===== config.mk =====
export PLATFORM = asap7
export DESIGN_NAME = seq_counter_ctrl_flat
export DESIGN_NICKNAME = d
export VERILOG_FILES = /design/src/rtl/seq_counter_ctrl_if.sv /design/src/rtl/seq_counter_ctrl.sv /design/src/flat_wrapper.sv
export SDC_FILE = /design/constraint.sdc
export NUM_CORES = 1
export LEC_CHECK = 0
export BUFFER_PORTS_ARGS = -buffer_cell BUFx2_ASAP7_75t_R
export CAP_MARGIN = 20
export CORE_UTILIZATION = 45
export CORNER = TC
export CTS_CLUSTER_DIAMETER = 15
export DETAILED_ROUTE_END_ITERATION = 8
export PLACE_DENSITY = 0.74
export SYNTH_ARGS = -nofsm -noshare
export SYNTH_HDL_FRONTEND = slang
export SYNTH_SLANG_ARGS = --single-unit

===== constraint.sdc =====
# times in ps, capacitances in fF
create_clock -name clk -period 420 [get_ports clk]
set_input_delay 21 -clock clk [delete_from_list [all_inputs] [get_ports clk]]
set_output_delay 21 -clock clk [all_outputs]
set_load 3 [all_outputs]

===== src/rtl/seq_counter_ctrl_if.sv =====
// Request/status bundle between a stimulus source and seq_counter_ctrl.
// master drives requests and observes x/status; slave is the controller side.
interface seq_counter_ctrl_if #(
    parameter int WIDTH = 8
);
    logic             start;
    logic [WIDTH-1:0] start_val;
    logic [WIDTH-1:0] limit;
    logic             en;
    logic             abort;
    logic             done_ack;
    logic [WIDTH-1:0] x;
    logic             busy;
    logic             done;
    logic             err;

    modport master (
        output start, start_val, limit, en, abort, done_ack,
        input  x, busy, done, err
    );

    modport slave (
        input  start, start_val, limit, en, abort, done_ack,
        output x, busy, done, err
    );
endinterface


===== src/rtl/seq_counter_ctrl.sv =====
// Sequences an up-counter x from a loaded start value to a latched limit,
// then holds done until acknowledged. Supports pause, abort and rejection.
module seq_counter_ctrl #(
    parameter int WIDTH = 8
) (
    input logic              clk,
    input logic              rst_n,
    seq_counter_ctrl_if.slave bus
);
    typedef enum logic [1:0] {
        IDLE = 2'd0,
        RUN  = 2'd1,
        DONE = 2'd2
    } state_t;

    state_t           state;
    logic [WIDTH-1:0] limit_q;

    always_ff @(posedge clk or negedge rst_n) begin
        if (!rst_n) begin
            state    <= IDLE;
            bus.x    <= '0;
            limit_q  <= '0;
            bus.busy <= 1'b0;
            bus.done <= 1'b0;
            bus.err  <= 1'b0;
        end else begin
            bus.err <= 1'b0;
            unique case (state)
                IDLE: begin
                    if (bus.start) begin
                        if (bus.start_val <= bus.limit) begin
                            bus.x    <= bus.start_val;
                            limit_q  <= bus.limit;
                            state    <= RUN;
                            bus.busy <= 1'b1;
                        end else begin
                            bus.err <= 1'b1;
                        end
                    end
                end
                RUN: begin
                    // abort outranks reaching the limit
                    if (bus.abort) begin
                        state    <= IDLE;
                        bus.busy <= 1'b0;
                    end else if (bus.x == limit_q) begin
                        state    <= DONE;
                        bus.busy <= 1'b0;
                        bus.done <= 1'b1;
                    end else if (bus.en) begin
                        bus.x <= bus.x + 1'b1;
                    end
                end
                DONE: begin
                    if (bus.done_ack) begin
                        state    <= IDLE;
                        bus.done <= 1'b0;
                    end
                end
                default: begin
                    state    <= IDLE;
                    bus.busy <= 1'b0;
                    bus.done <= 1'b0;
                end
            endcase
        end
    end

    a_busy_done_excl: assert property (
        @(posedge clk) disable iff (!rst_n) !(bus.busy && bus.done));

    a_x_in_range: assert property (
        @(posedge clk) disable iff (!rst_n)
        (state == RUN) |-> (bus.x <= limit_q));

    a_x_step: assert property (
        @(posedge clk) disable iff (!rst_n)
        (bus.x != $past(bus.x)) |->
            ((bus.x == WIDTH'($past(bus.x) + 1'b1))
             || $past(state == IDLE && bus.start)));
endmodule


===== src/flat_wrapper.sv =====
// flat-port wrapper written by rule: the top's interface ports become plain ports
module seq_counter_ctrl_flat 
#(
    parameter int WIDTH = 8
)
  (clk, rst_n, bus_start, bus_start_val, bus_limit, bus_en, bus_abort, bus_done_ack, bus_x, bus_busy, bus_done, bus_err);
  seq_counter_ctrl_if #(.WIDTH(WIDTH)) bus_i ();
  input logic clk;
  input logic rst_n;
  input wire logic [$bits(bus_i.start)-1:0] bus_start;
  input wire logic [$bits(bus_i.start_val)-1:0] bus_start_val;
  input wire logic [$bits(bus_i.limit)-1:0] bus_limit;
  input wire logic [$bits(bus_i.en)-1:0] bus_en;
  input wire logic [$bits(bus_i.abort)-1:0] bus_abort;
  input wire logic [$bits(bus_i.done_ack)-1:0] bus_done_ack;
  output wire logic [$bits(bus_i.x)-1:0] bus_x;
  output wire logic [$bits(bus_i.busy)-1:0] bus_busy;
  output wire logic [$bits(bus_i.done)-1:0] bus_done;
  output wire logic [$bits(bus_i.err)-1:0] bus_err;
  assign bus_i.start = bus_start;
  assign bus_i.start_val = bus_start_val;
  assign bus_i.limit = bus_limit;
  assign bus_i.en = bus_en;
  assign bus_i.abort = bus_abort;
  assign bus_i.done_ack = bus_done_ack;
  assign bus_x = bus_i.x;
  assign bus_busy = bus_i.busy;
  assign bus_done = bus_i.done;
  assign bus_err = bus_i.err;
  seq_counter_ctrl #(.WIDTH(WIDTH)) u_core (.clk(clk), .rst_n(rst_n), .bus(bus_i));
endmodule

==> Implementation_results.wiki, run 1 <==
{| class="wikitable"
! Metric !! Value
|-
| Routability Congestion || 0.516
|-
| Cell Chain, Critical Path || NAND2x1 > AO21x1 > AOI211x1 > AOI211x1 > AO22x2
|-
| Non-filler cells, final || 284
|-
| Post-CTS Setup Repair Bufs || 0
|-
| Total CTS buffers || 3
|-
| CTS root buf || BUFx2_ASAP7_75t_R
|-
| Logic pwr share || 0.504
|-
| CTS H-Tree Depth || 1
|-
| Number of endpoints failing setup at the final stage || 0
|-
| Mapped cell area || 23.4 µm²
|-
| First-pass GRT wire length || 841 µm
|-
| Element type at the critical path start || register
|-
| Overall power || 292 µW
|-
| Effective utilization at floorplan || 0.465
|-
| Part of the power in registers || 0.373
|-
| Synthesis-stage register bit count || 21
|-
| Global router's overall resource usage || 0.0763
|-
| Overflow left after global routing || 0
|-
| Avg Synthesized Cell Area || 0.134 µm²
|-
| Leak || 18.2 nW
|-
| Layout Cell Area excl Fill || 28.6 µm²
|-
| Final Critical Period || 332 ps
|-
| Power density of the placed cells || 10200 mW/mm²
|-
| Final hold violation count || 0
|-
| Maximum vdd ir drop || 1.89 mV
|-
| Via count of the first global-routing pass || 1832
|-
| Residual antenna-violating net count after detailed routing || 0
|-
| Setup tns final || 0 ps
|-
| Setup clock skew after layout || 5.19 ps
|-
| TritonCTS sink count || 21
|-
| Int Power || 177 µW
|-
| Number of vias after detailed routing || 1858
|-
| Worst rel slew slack || 0.583
|-
| Clock-pin slew of the registers on the worst-case setup and hold paths || 38 ps
|-
| WP data required || 451 ps
|-
| Initial DRC count || 32
|-
| Count of TritonRoute iterations in the first routing pass || 3
|-
| Standard cell area after detailed placement || 27.7 µm²
|-
| Max Buffers Root-to-Sink || 2
|-
| Pre-CTS setup slack || 98.1 ps
|-
| Maximum fanout count along the critical path || 12
|-
| Period Utilization, post-route || 0.790
|-
| Horizontal extent of the die || 9.22 µm
|-
| Number of warnings printed during yosys synthesis || 1
|-
| I/O pin total || 33
|-
| Sw power || 115 µW
|-
| Number of maximum-capacitance constraint violations || 0
|-
| Unrepaired setup endpoints after global routing || false
|-
| Average wire length per cell after detail routing || 1.75 µm
|-
| Core Region || 50.4 µm²
|-
| Y dimension of the die || 9.22 µm
|-
| DRC errors left || 0
|-
| Tightest Pin Transition || 134 ps
|-
| Sw frac || 0.395
|-
| Slew Viols, Final || 0
|-
| Final #Nets || 255
|-
| Instance count after placement with tap cells included || 273
|-
| Pin count of the biggest net entering global routing || 22
|-
| TritonCTS clock tree || built
|-
| Ratio of cells with drive above 1 in the final layout || 0.358
|-
| Via/cell ratio || 6.54
|-
| Crit path kind || register to register
|-
| Full die area || 84.9 µm²
|-
| Part of the Yosys area used for sequential elements || 0.340
|-
| Clock latency at the later pin of the worst-skew pair || 48 ps
|-
| Hpwl dp || 392 µm
|-
| Cell seen most often among critical-path stages || AOI211x1_ASAP7_75t_R
|-
| Worst Path Arrival || 363 ps
|-
| Syn Inst Count || 175
|-
| Routed wire length || 496 µm
|-
| Final Worst Setup Slack || 88.3 ps
|-
| Crit path capture type || register
|-
| Status || complete, no violations
|-
| Layout Area Growth over Synthesis || 22.3%
|-
| Slowest library cell on the worst path || DFFASRHQNx1_ASAP7_75t_R
|-
| Power share of the clock group || 0.123
|-
| Diode count || 0
|-
| Class of the tightest hold or removal check || input pin to register
|-
| Std cell rows || 26
|-
| Number of distinct library cells after synthesis || 30
|-
| Max Fclk || 3.02 GHz
|-
| Quantity of I/O buffers inserted on ports || 32
|-
| Delay of the slowest cell on the worst path || 102 ps
|}
final timing paths:
check / startpoint / end / slack [ps] / cells after the start
worst min-delay path: bus_limit[0] / u_core.limit_q[0] / 4 / 4
worst min register to register: u_core.limit_q[3] / u_core.limit_q[3] / 57 / 1
min in group asynchronous: rst_n / u_core.bus.done / 10 / 3
max in group asynchronous: rst_n / u_core.limit_q[5] / 382 / 3
worst max register to register: u_core.state[1] / u_core.bus.x[6] / 88 / 5
worst max-delay path: u_core.state[1] / u_core.bus.x[6] / 88 / 5
state kept, by name, summed over array words and instances (netlist names):
name	cells
u_core.limit_q	8
u_core.state	2
u_core.bus.x	8
u_core.bus.err	1
u_core.bus.done	1
u_core.bus.busy	1
logic make-up (layout without fill, tap and decap cells):
family,Yosys count,count (layout),share of synthesized area
AO/OA/AOI/OAI,54,54,0.273
AND/OR/NAND/NOR,46,46,0.195
buffers and inverters,36,73,0.0747
flip-flops,21,21,0.340
XOR/XNOR,16,16,0.110
adder cells (fa/ha/maj),1,1,0.00560
other,1,21,0.00187
metrics by stage:
| step | utilization | hold WS [ps] |
|---|---|---|
| after floorplan | - | -0.163 |
| final | 0.568 | 4.19 |
| after global placement | 0.550 | 38.6 |
| after detailed placement | 0.550 | 38.6 |
| after global routing | 0.568 | 5.36 |
| after CTS | 0.568 | 3.48 |
critical path, delay by kind of cell (launching register included):
family          cells  cell delay [ps]
compound gates      4              174
flops               1              102
simple gates        1               35
power by group through the flow:
stage / clock [mW] / combinational (mW) / sequential (mW)
floorplan: 0 / 0.122 / 0.103
global placement: 0 / 0.146 / 0.110
detailed placement: 0 / 0.147 / 0.111
CTS: 0.0364 / 0.148 / 0.108
global route: 0.0380 / 0.155 / 0.111
finish: 0.0360 / 0.147 / 0.109
placed cells by master (no fill, tap or decap), drive strengths merged:
| master | instances |
|---|---|
| AND2 | 2 |
| AND4 | 5 |
| AND5 | 1 |
| AO21 | 10 |
| AO22 | 8 |
| AO221 | 1 |
| AO32 | 6 |
| AOI21 | 2 |
| AOI211 | 2 |
| AOI22 | 3 |
| AOI221 | 1 |
| BUF | 43 |
| DFFASRHQN | 21 |
| INV | 30 |
| MAJ | 1 |
| NAND2 | 6 |
| NOR2 | 2 |
| NOR3 | 2 |
| OA21 | 10 |
| OA211 | 2 |
| OAI21 | 9 |
| OR2 | 1 |
| OR3 | 15 |
| OR4 | 12 |
| TIEHI | 21 |
| XNOR2 | 12 |
| XOR2 | 4 |
per-layer routing:
layer	vias to the layer above	routed length (µm)	track usage
M1	719	-	-
M2	999	193	0.177
M3	120	241	0.151
M4	20	44	0.0185
M5	0	17	0.0233
M6	0	0	0
M7	-	0	0
what timing repair did:
action,in CTS,in global routing
gates resized for setup,0,0
hold buffers,7,0
endpoints found under the hold margin,26,0
layout make-up:
type / count / area (µm²)
Inverter: 30 / 1.31
Multi-Input combinational cell: 117 / 13.7
Tie cell: 21 / 0.919
Timing Repair Buffer: 39 / 2.84
Fill cell: 307 / 21.8
Clock buffer: 4 / 0.423
Tap cell: 52 / 1.52
Sequential cell: 21 / 7.96
synthesized netlist by cell type:
library cell,n,share of area
INVx1_ASAP7_75t_R,30,0.056
DFFASRHQNx1_ASAP7_75t_R,21,0.34
OR3x1_ASAP7_75t_R,15,0.056
OR4x1_ASAP7_75t_R,12,0.052
XNOR2x2_ASAP7_75t_R,12,0.082
OA21x2_ASAP7_75t_R,10,0.044
AO21x1_ASAP7_75t_R,9,0.034
OAI21x1_ASAP7_75t_R,9,0.045
AO22x2_ASAP7_75t_R,6,0.037
AO32x1_ASAP7_75t_R,6,0.030
BUFx2_ASAP7_75t_R,6,0.019
NAND2x1_ASAP7_75t_R,6,0.022
AND4x1_ASAP7_75t_R,5,0.022
XOR2x2_ASAP7_75t_R,4,0.027
AOI22x1_ASAP7_75t_R,3,0.019
AND2x2_ASAP7_75t_R,2,0.0075
AO22x1_ASAP7_75t_R,2,0.011
AOI211x1_ASAP7_75t_R,2,0.015
AOI21x1_ASAP7_75t_R,2,0.010
NOR2x1_ASAP7_75t_R,2,0.0075
OA211x2_ASAP7_75t_R,2,0.010
AND5x1_ASAP7_75t_R,1,0.0050
AO21x2_ASAP7_75t_R,1,0.0044
AO221x1_ASAP7_75t_R,1,0.0062
AOI221x1_ASAP7_75t_R,1,0.0087
MAJx2_ASAP7_75t_R,1,0.0056
NOR3x1_ASAP7_75t_R,1,0.0068
NOR3x2_ASAP7_75t_R,1,0.012
OR2x2_ASAP7_75t_R,1,0.0037
TIEHIx1_ASAP7_75t_R,1,0.0019
No activity file was read; power rests on OpenSTA's default activity.
==> run 2: changes to the inputs <==
- PLACE_DENSITY: 0.74 -> 0.76
- clock period: 420 -> 280 ps (I/O delays scaled with it)
==> Implementation_results.wiki, run 2 (synthesized netlist as in run 1, its figures left out) <==
{| class="wikitable"
! Metric !! Value
|-
| Status || complete, no violations
|-
| Delay of the slowest cell on the worst path || 75 ps
|-
| Period Utilization, post-route || 0.971
|-
| Instance count after placement with tap cells included || 289
|-
| Layout Area Growth over Synthesis || 30.7%
|-
| Post-CTS Setup Repair Bufs || 0
|-
| Maximum vdd ir drop || 3.67 mV
|-
| Global router's overall resource usage || 0.0765
|-
| TritonCTS sink count || 21
|-
| Commonest non-fill, non-tap cells in the layout || BUFx2_ASAP7_75t_R (48), INVx1_ASAP7_75t_R (29), DFFASRHQNx1_ASAP7_75t_R (21), TIEHIx1_ASAP7_75t_R (21), OR3x1_ASAP7_75t_R (15)
|-
| TritonCTS clock tree || built
|-
| Non-filler cells, final || 306
|-
| Pin count of the biggest net entering global routing || 22
|-
| Worst rel slew slack || 0.710
|-
| Hpwl dp || 404 µm
|-
| FILL cells || 294
|-
| Class of the tightest hold or removal check || input pin to async pin
|-
| Slack of the worst reg-to-reg path || 8 ps
|-
| Total CTS buffers || 3
|-
| Leading cell type in the layout, fill and taps excluded || BUFx2_ASAP7_75t_R
|-
| Diode count || 0
|-
| I/O pin total || 33
|-
| Leading registers by flop count || u_core.bus.x: 8 flops, u_core.limit_q: 8 flops, u_core.state: 2 flops
|-
| Routed wire length || 514 µm
|-
| Max Fclk || 3.68 GHz
|-
| Beginning of the worst register-to-register path || u_core.limit_q[6]
|-
| Initial DRC count || 77
|-
| Quantity of I/O buffers inserted on ports || 32
|-
| Number of maximum-capacitance constraint violations || 0
|-
| Y dimension of the die || 9.22 µm
|-
| CTS root buf || BUFx2_ASAP7_75t_R
|-
| Via count of the first global-routing pass || 1868
|-
| Overall power || 471 µW
|-
| Slowest library cell on the worst path || DFFASRHQNx1_ASAP7_75t_R
|-
| Residual antenna-violating net count after detailed routing || 0
|-
| Critical register-to-register path endpoint || u_core.bus.x[0]
|-
| Effective utilization at floorplan || 0.465
|-
| Number of vias after detailed routing || 2006
|-
| CTS H-Tree Depth || 1
|-
| Final Critical Period || 272 ps
|-
| Highest metal layer used by the detailed router || M5
|-
| DRC errors left || 0
|-
| Count of TritonRoute iterations in the first routing pass || 3
|-
| Final #Nets || 277
|-
| Crit path capture type || register
|-
| Power density of the placed cells || 15400 mW/mm²
|-
| Crit path kind || register to register
|-
| Max Buffers Root-to-Sink || 2
|-
| Hold Slack || 1.26 ps
|-
| Clock-pin slew of the registers on the worst-case setup and hold paths || 38 ps
|-
| WP data required || 310 ps
|-
| Category of cells accounting for the largest share of critical-path delay || flip-flops
|-
| Std cell rows || 26
|-
| Element type at the critical path start || register
|-
| Tightest Pin Transition || 93.0 ps
|-
| Final hold violation count || 0
|-
| Slew Viols, Final || 0
|-
| First-pass GRT wire length || 847 µm
|-
| M3 wire len || 249 µm
|-
| Cell Chain, Critical Path || XNOR2x2 > AND4x1 > AO21x2 > AOI211x1 > BUFx3 > AOI22x1
|-
| Average wire length per cell after detail routing || 1.68 µm
|-
| Ratio of cells with drive above 1 in the final layout || 0.417
|-
| Horizontal extent of the die || 9.22 µm
|-
| Overflow left after global routing || 0
|-
| Sum of buffers and inverters on the critical path || 1
|-
| Worst reg-to-reg path cell count || 6
|-
| Routability Congestion || 0.510
|-
| Number of endpoints failing setup at the final stage || 0
|-
| Core Region || 50.4 µm²
|-
| Via/cell ratio || 6.56
|-
| Worst Path Arrival || 302 ps
|-
| Maximum fanout count along the critical path || 9
|-
| Full die area || 84.9 µm²
|-
| M2 Wirelength || 191 µm
|-
| M4 Routed Length || 57 µm
|-
| Clock latency at the later pin of the worst-skew pair || 49 ps
|-
| Setup clock skew after layout || 4.72 ps
|-
| Leak || 21.0 nW
|-
| Unrepaired setup endpoints after global routing || false
|}
## run 2: area by class of cell
class / count / area (µm²) / area share
tie cells: 21 / 0.919 / 0.0300
multi-input cells: 117 / 13.7 / 0.447
clock buffers: 4 / 0.423 / 0.0138
inverters: 30 / 1.33 / 0.0433
well taps: 52 / 1.52 / 0.0495
repair buffers: 61 / 4.80 / 0.157
flip-flops and latches: 21 / 7.96 / 0.260
## run 2: metrics by stage
| step | util | cell area (µm²) | setup TNS [ps] | setup WS, ps |
|---|---|---|---|---|
| 2_1_floorplan | - | 24.3 | -0.277 | -0.277 |
| 3_3_place_gp | 0.580 | 29.2 | 0 | 10.0 |
| 3_5_place_dp | 0.580 | 29.2 | 0 | 4.90 |
| 4_1_cts | 0.607 | 30.6 | 0 | 7.70 |
| 5_1_grt | 0.607 | 30.6 | 0 | 0.759 |
| 6_report | 0.607 | 30.6 | 0 | 8.04 |
## run 2: where the power goes
group	internal (mW)	switching [mW]
combinational	0.140	0.123
clock	0.0260	0.0282
sequential	0.124	0.0303
## run 2: what timing repair did
item	CTS	global route
setup endpoints to repair	0	1
hold endpoints to repair	31	0
hold buffers	13	0
gates resized for setup	0	1
## run 2: worst max path at each step
stage               slack (ps)  depth (start not counted)         startpoint               to
finish                       8                          6  u_core.limit_q[6]  u_core.bus.x[0]
global route               0.8                          7  u_core.limit_q[2]  u_core.bus.done
CTS                          8                          6    u_core.state[1]  u_core.bus.x[1]
detailed placement           5                          6    u_core.state[1]  u_core.bus.x[1]
global placement            10                          6    u_core.state[1]  u_core.bus.x[1]
floorplan                 -0.3                          5    u_core.bus.x[1]  u_core.bus.x[2]
## run 2: worst min-delay path, stage by stage
cell and delay [ps]:
BUFx2_ASAP7_75t_R 13, BUFx2_ASAP7_75t_R 16, BUFx2_ASAP7_75t_R 47
## run 2: routing by layer
| layer | GRT usage | up-vias |
|---|---|---|
| M1 | - | 764 |
| M2 | 0.176 | 1067 |
| M3 | 0.152 | 156 |
| M4 | 0.0219 | 19 |
| M5 | 0.0214 | 0 |
| M6 | 0 | 0 |
| M7 | 0 | - |
==> run 3: changes to the inputs <==
- CELL_PAD_IN_SITES_DETAIL_PLACEMENT: not set -> 1
- CELL_PAD_IN_SITES_GLOBAL_PLACEMENT: not set -> 1
- CORE_UTILIZATION: 45 -> 44
- PLACE_DENSITY: 0.76 -> 0.87
- clock period: 280 -> 300 ps (I/O delays scaled with it)
==> Implementation_results.wiki, run 3 (synthesized netlist as in run 1, its figures left out) <==
{| class="wikitable"
! Metric !! Value
|-
| I/O pin total || 33
|-
| Failing checks || negative hold slack
|-
| Slew Viols, Final || 0
|-
| Setup clock skew after layout || 5.75 ps
|-
| Average wire length per cell after detail routing || 1.90 µm
|-
| Element type at the critical path start || register
|-
| Worst reg-to-reg path cell count || 6
|-
| Min-Delay Startpoint || bus_start_val[5]
|-
| Leak || 19.9 nW
|-
| Clock-pin slew of the registers on the worst-case setup and hold paths || 41 ps
|-
| Max Fclk || 3.44 GHz
|-
| Layout Area Growth over Synthesis || 28.3%
|-
| Residual antenna-violating net count after detailed routing || 0
|-
| Via/cell ratio || 6.67
|-
| TritonCTS sink count || 21
|-
| Std cell rows || 26
|-
| CTS H-Tree Depth || 1
|-
| Commonest non-fill, non-tap cells in the layout || BUFx2_ASAP7_75t_R (50), INVx1_ASAP7_75t_R (30), DFFASRHQNx1_ASAP7_75t_R (21), TIEHIx1_ASAP7_75t_R (21), OR3x1_ASAP7_75t_R (15)
|-
| Diode count || 0
|-
| Via count of the first global-routing pass || 1974
|-
| Final Critical Period || 291 ps
|-
| Slowest library cell on the worst path || DFFASRHQNx1_ASAP7_75t_R
|-
| TritonCTS clock tree || built
|-
| Ratio of cells with drive above 1 in the final layout || 0.404
|-
| Sw power || 172 µW
|-
| Worst rel slew slack || 0.704
|-
| Final hold violation count || 1
|-
| Int Power || 251 µW
|-
| Cell Chain, Critical Path || OR4x1 > OR3x1 > OA21x2 > AO21x1 > OR3x1 > AO22x2
|-
| Power share of the clock group || 0.096
|-
| Pin count of the biggest net entering global routing || 22
|-
| Post-CTS sizing || 0
|-
| Worst Hold Path Cells || 4
|-
| Beginning of the worst register-to-register path || u_core.bus.x[2]
|-
| Final #Nets || 273
|-
| Count of TritonRoute iterations in the first routing pass || 3
|-
| Horizontal extent of the die || 9.30 µm
|-
| Maximum vdd ir drop || 3.12 mV
|-
| Number of maximum-capacitance constraint violations || 0
|-
| First-pass GRT wire length || 925 µm
|-
| Crit path capture type || register
|-
| Initial DRC count || 23
|-
| Overflow left after global routing || 0
|-
| Standard cell area after detailed placement || 28.5 µm²
|-
| FILL cells || 409
|-
| Maximum fanout count along the critical path || 5
|-
| CTS root buf || BUFx2_ASAP7_75t_R
|-
| Setup tns final || 0 ps
|-
| Slack of the worst reg-to-reg path || 9 ps
|-
| Hpwl dp || 449 µm
|-
| Layout Cell Area excl Fill || 30.0 µm²
|-
| Leading cell type in the layout, fill and taps excluded || BUFx2_ASAP7_75t_R
|-
| Full die area || 86.4 µm²
|-
| Hold Slack || -0.302 ps
|-
| Total CTS buffers || 3
|-
| Delay of the slowest cell on the worst path || 84 ps
|-
| Sw frac || 0.407
|-
| WP data required || 350 ps
|-
| Hold worst-path end || u_core.bus.x[5]
|-
| Y dimension of the die || 9.30 µm
|-
| Status || complete, but fails checks
|-
| Clock latency at the later pin of the worst-skew pair || 51 ps
|-
| Number of vias after detailed routing || 2013
|-
| Leading registers by flop count || u_core.bus.x: 8 flops, u_core.limit_q: 8 flops, u_core.state: 2 flops
|-
| Quantity of I/O buffers inserted on ports || 32
|-
| Period Utilization, post-route || 0.970
|-
| DRC errors left || 0
|-
| Routed wire length || 574 µm
|-
| Core Region || 50.8 µm²
|-
| Cell seen most often among critical-path stages || OR3x1_ASAP7_75t_R
|-
| Effective utilization at floorplan || 0.461
|-
| Tightest Pin Transition || 94.6 ps
|-
| Power density of the placed cells || 14100 mW/mm²
|-
| Global router's overall resource usage || 0.0840
|-
| Unrepaired setup endpoints after global routing || false
|-
| Worst Path Arrival || 341 ps
|-
| Routability Congestion || 0.536
|-
| Number of endpoints failing setup at the final stage || 0
|-
| Part of the power in registers || 0.343
|-
| Critical register-to-register path endpoint || u_core.bus.x[7]
|-
| Max Buffers Root-to-Sink || 2
|-
| Class of the tightest hold or removal check || input pin to register
|-
| Crit path kind || register to register
|-
| Logic pwr share || 0.561
|}
==> run 3: layer usage <==
| layer | vias up | routed length, µm | global-route usage |
|---|---|---|---|
| M4 | 21 | 50 | 0.0197 |
| M7 | - | 0 | 0 |
| M6 | 0 | 0 | 0 |
| M5 | 0 | 20 | 0.0259 |
| M3 | 122 | 297 | 0.178 |
| M1 | 755 | - | - |
| M2 | 1115 | 206 | 0.182 |
==> run 3: critical path, delay by kind of cell (launching register included) <==
family / cells / cell delay, ps
AOI/OAI and AO/OA: 3 / 76
DFF: 1 / 84
and+or+nand+nor: 3 / 129
==> run 3: power groups by stage <==
stage / clock network (mW) / registers (mW) / logic [mW]
after floorplan: 0 / 0.144 / 0.171
after global routing: 0.0431 / 0.147 / 0.246
after detailed placement: 0 / 0.148 / 0.231
final: 0.0405 / 0.145 / 0.237
after CTS: 0.0409 / 0.145 / 0.237
after global placement: 0 / 0.147 / 0.229
==> run 3: through the flow <==
| step | power [mW] | setup slack [ps] | cells | utilization | hold slack (ps) |
|---|---|---|---|---|---|
| 2_1_floorplan | 0.315 | 13.1 | 195 | - | -6.16 |
| 3_3_place_gp | 0.376 | 3.94 | 282 | 0.561 | 32.2 |
| 3_5_place_dp | 0.379 | 2.73 | 282 | 0.561 | 31.4 |
| 4_1_cts | 0.423 | 9.55 | 301 | 0.590 | 0.220 |
| 5_1_grt | 0.437 | 4.91 | 302 | 0.592 | 0.480 |
| 6_report | 0.423 | 9.12 | 302 | 0.592 | -0.302 |
==> run 3: worst max-delay path by stage <==
stage | start | end | slack [ps] | depth (start not counted)
after floorplan | u_core.bus.x[0] | u_core.bus.x[0] | 13 | 6
after global placement | u_core.bus.x[2] | u_core.bus.x[2] | 4 | 5
after detailed placement | u_core.bus.x[2] | u_core.bus.x[4] | 3 | 5
after CTS | u_core.bus.x[2] | u_core.bus.x[7] | 10 | 6
after global routing | u_core.bus.x[2] | u_core.bus.x[7] | 5 | 6
final | u_core.bus.x[2] | u_core.bus.x[7] | 9 | 6
==> run 3: cell type report <==
type,instances,area (µm²),share of cell area
multi-input combinational,117,13.7,0.455
sequential,21,7.96,0.265
timing repair buffer,57,4.36,0.145
tap,52,1.52,0.0505
inverter,30,1.31,0.0437
tie,21,0.919,0.0306
clock buffer,3,0.219,0.00728
clock inverter,1,0.0875,0.00291
==> run 3: repair_timing <==
item	in CTS	in global routing
hold buffers	14	1
endpoints found under the setup margin	5	0
endpoints found under the hold margin	31	1
setup buffers	1	0
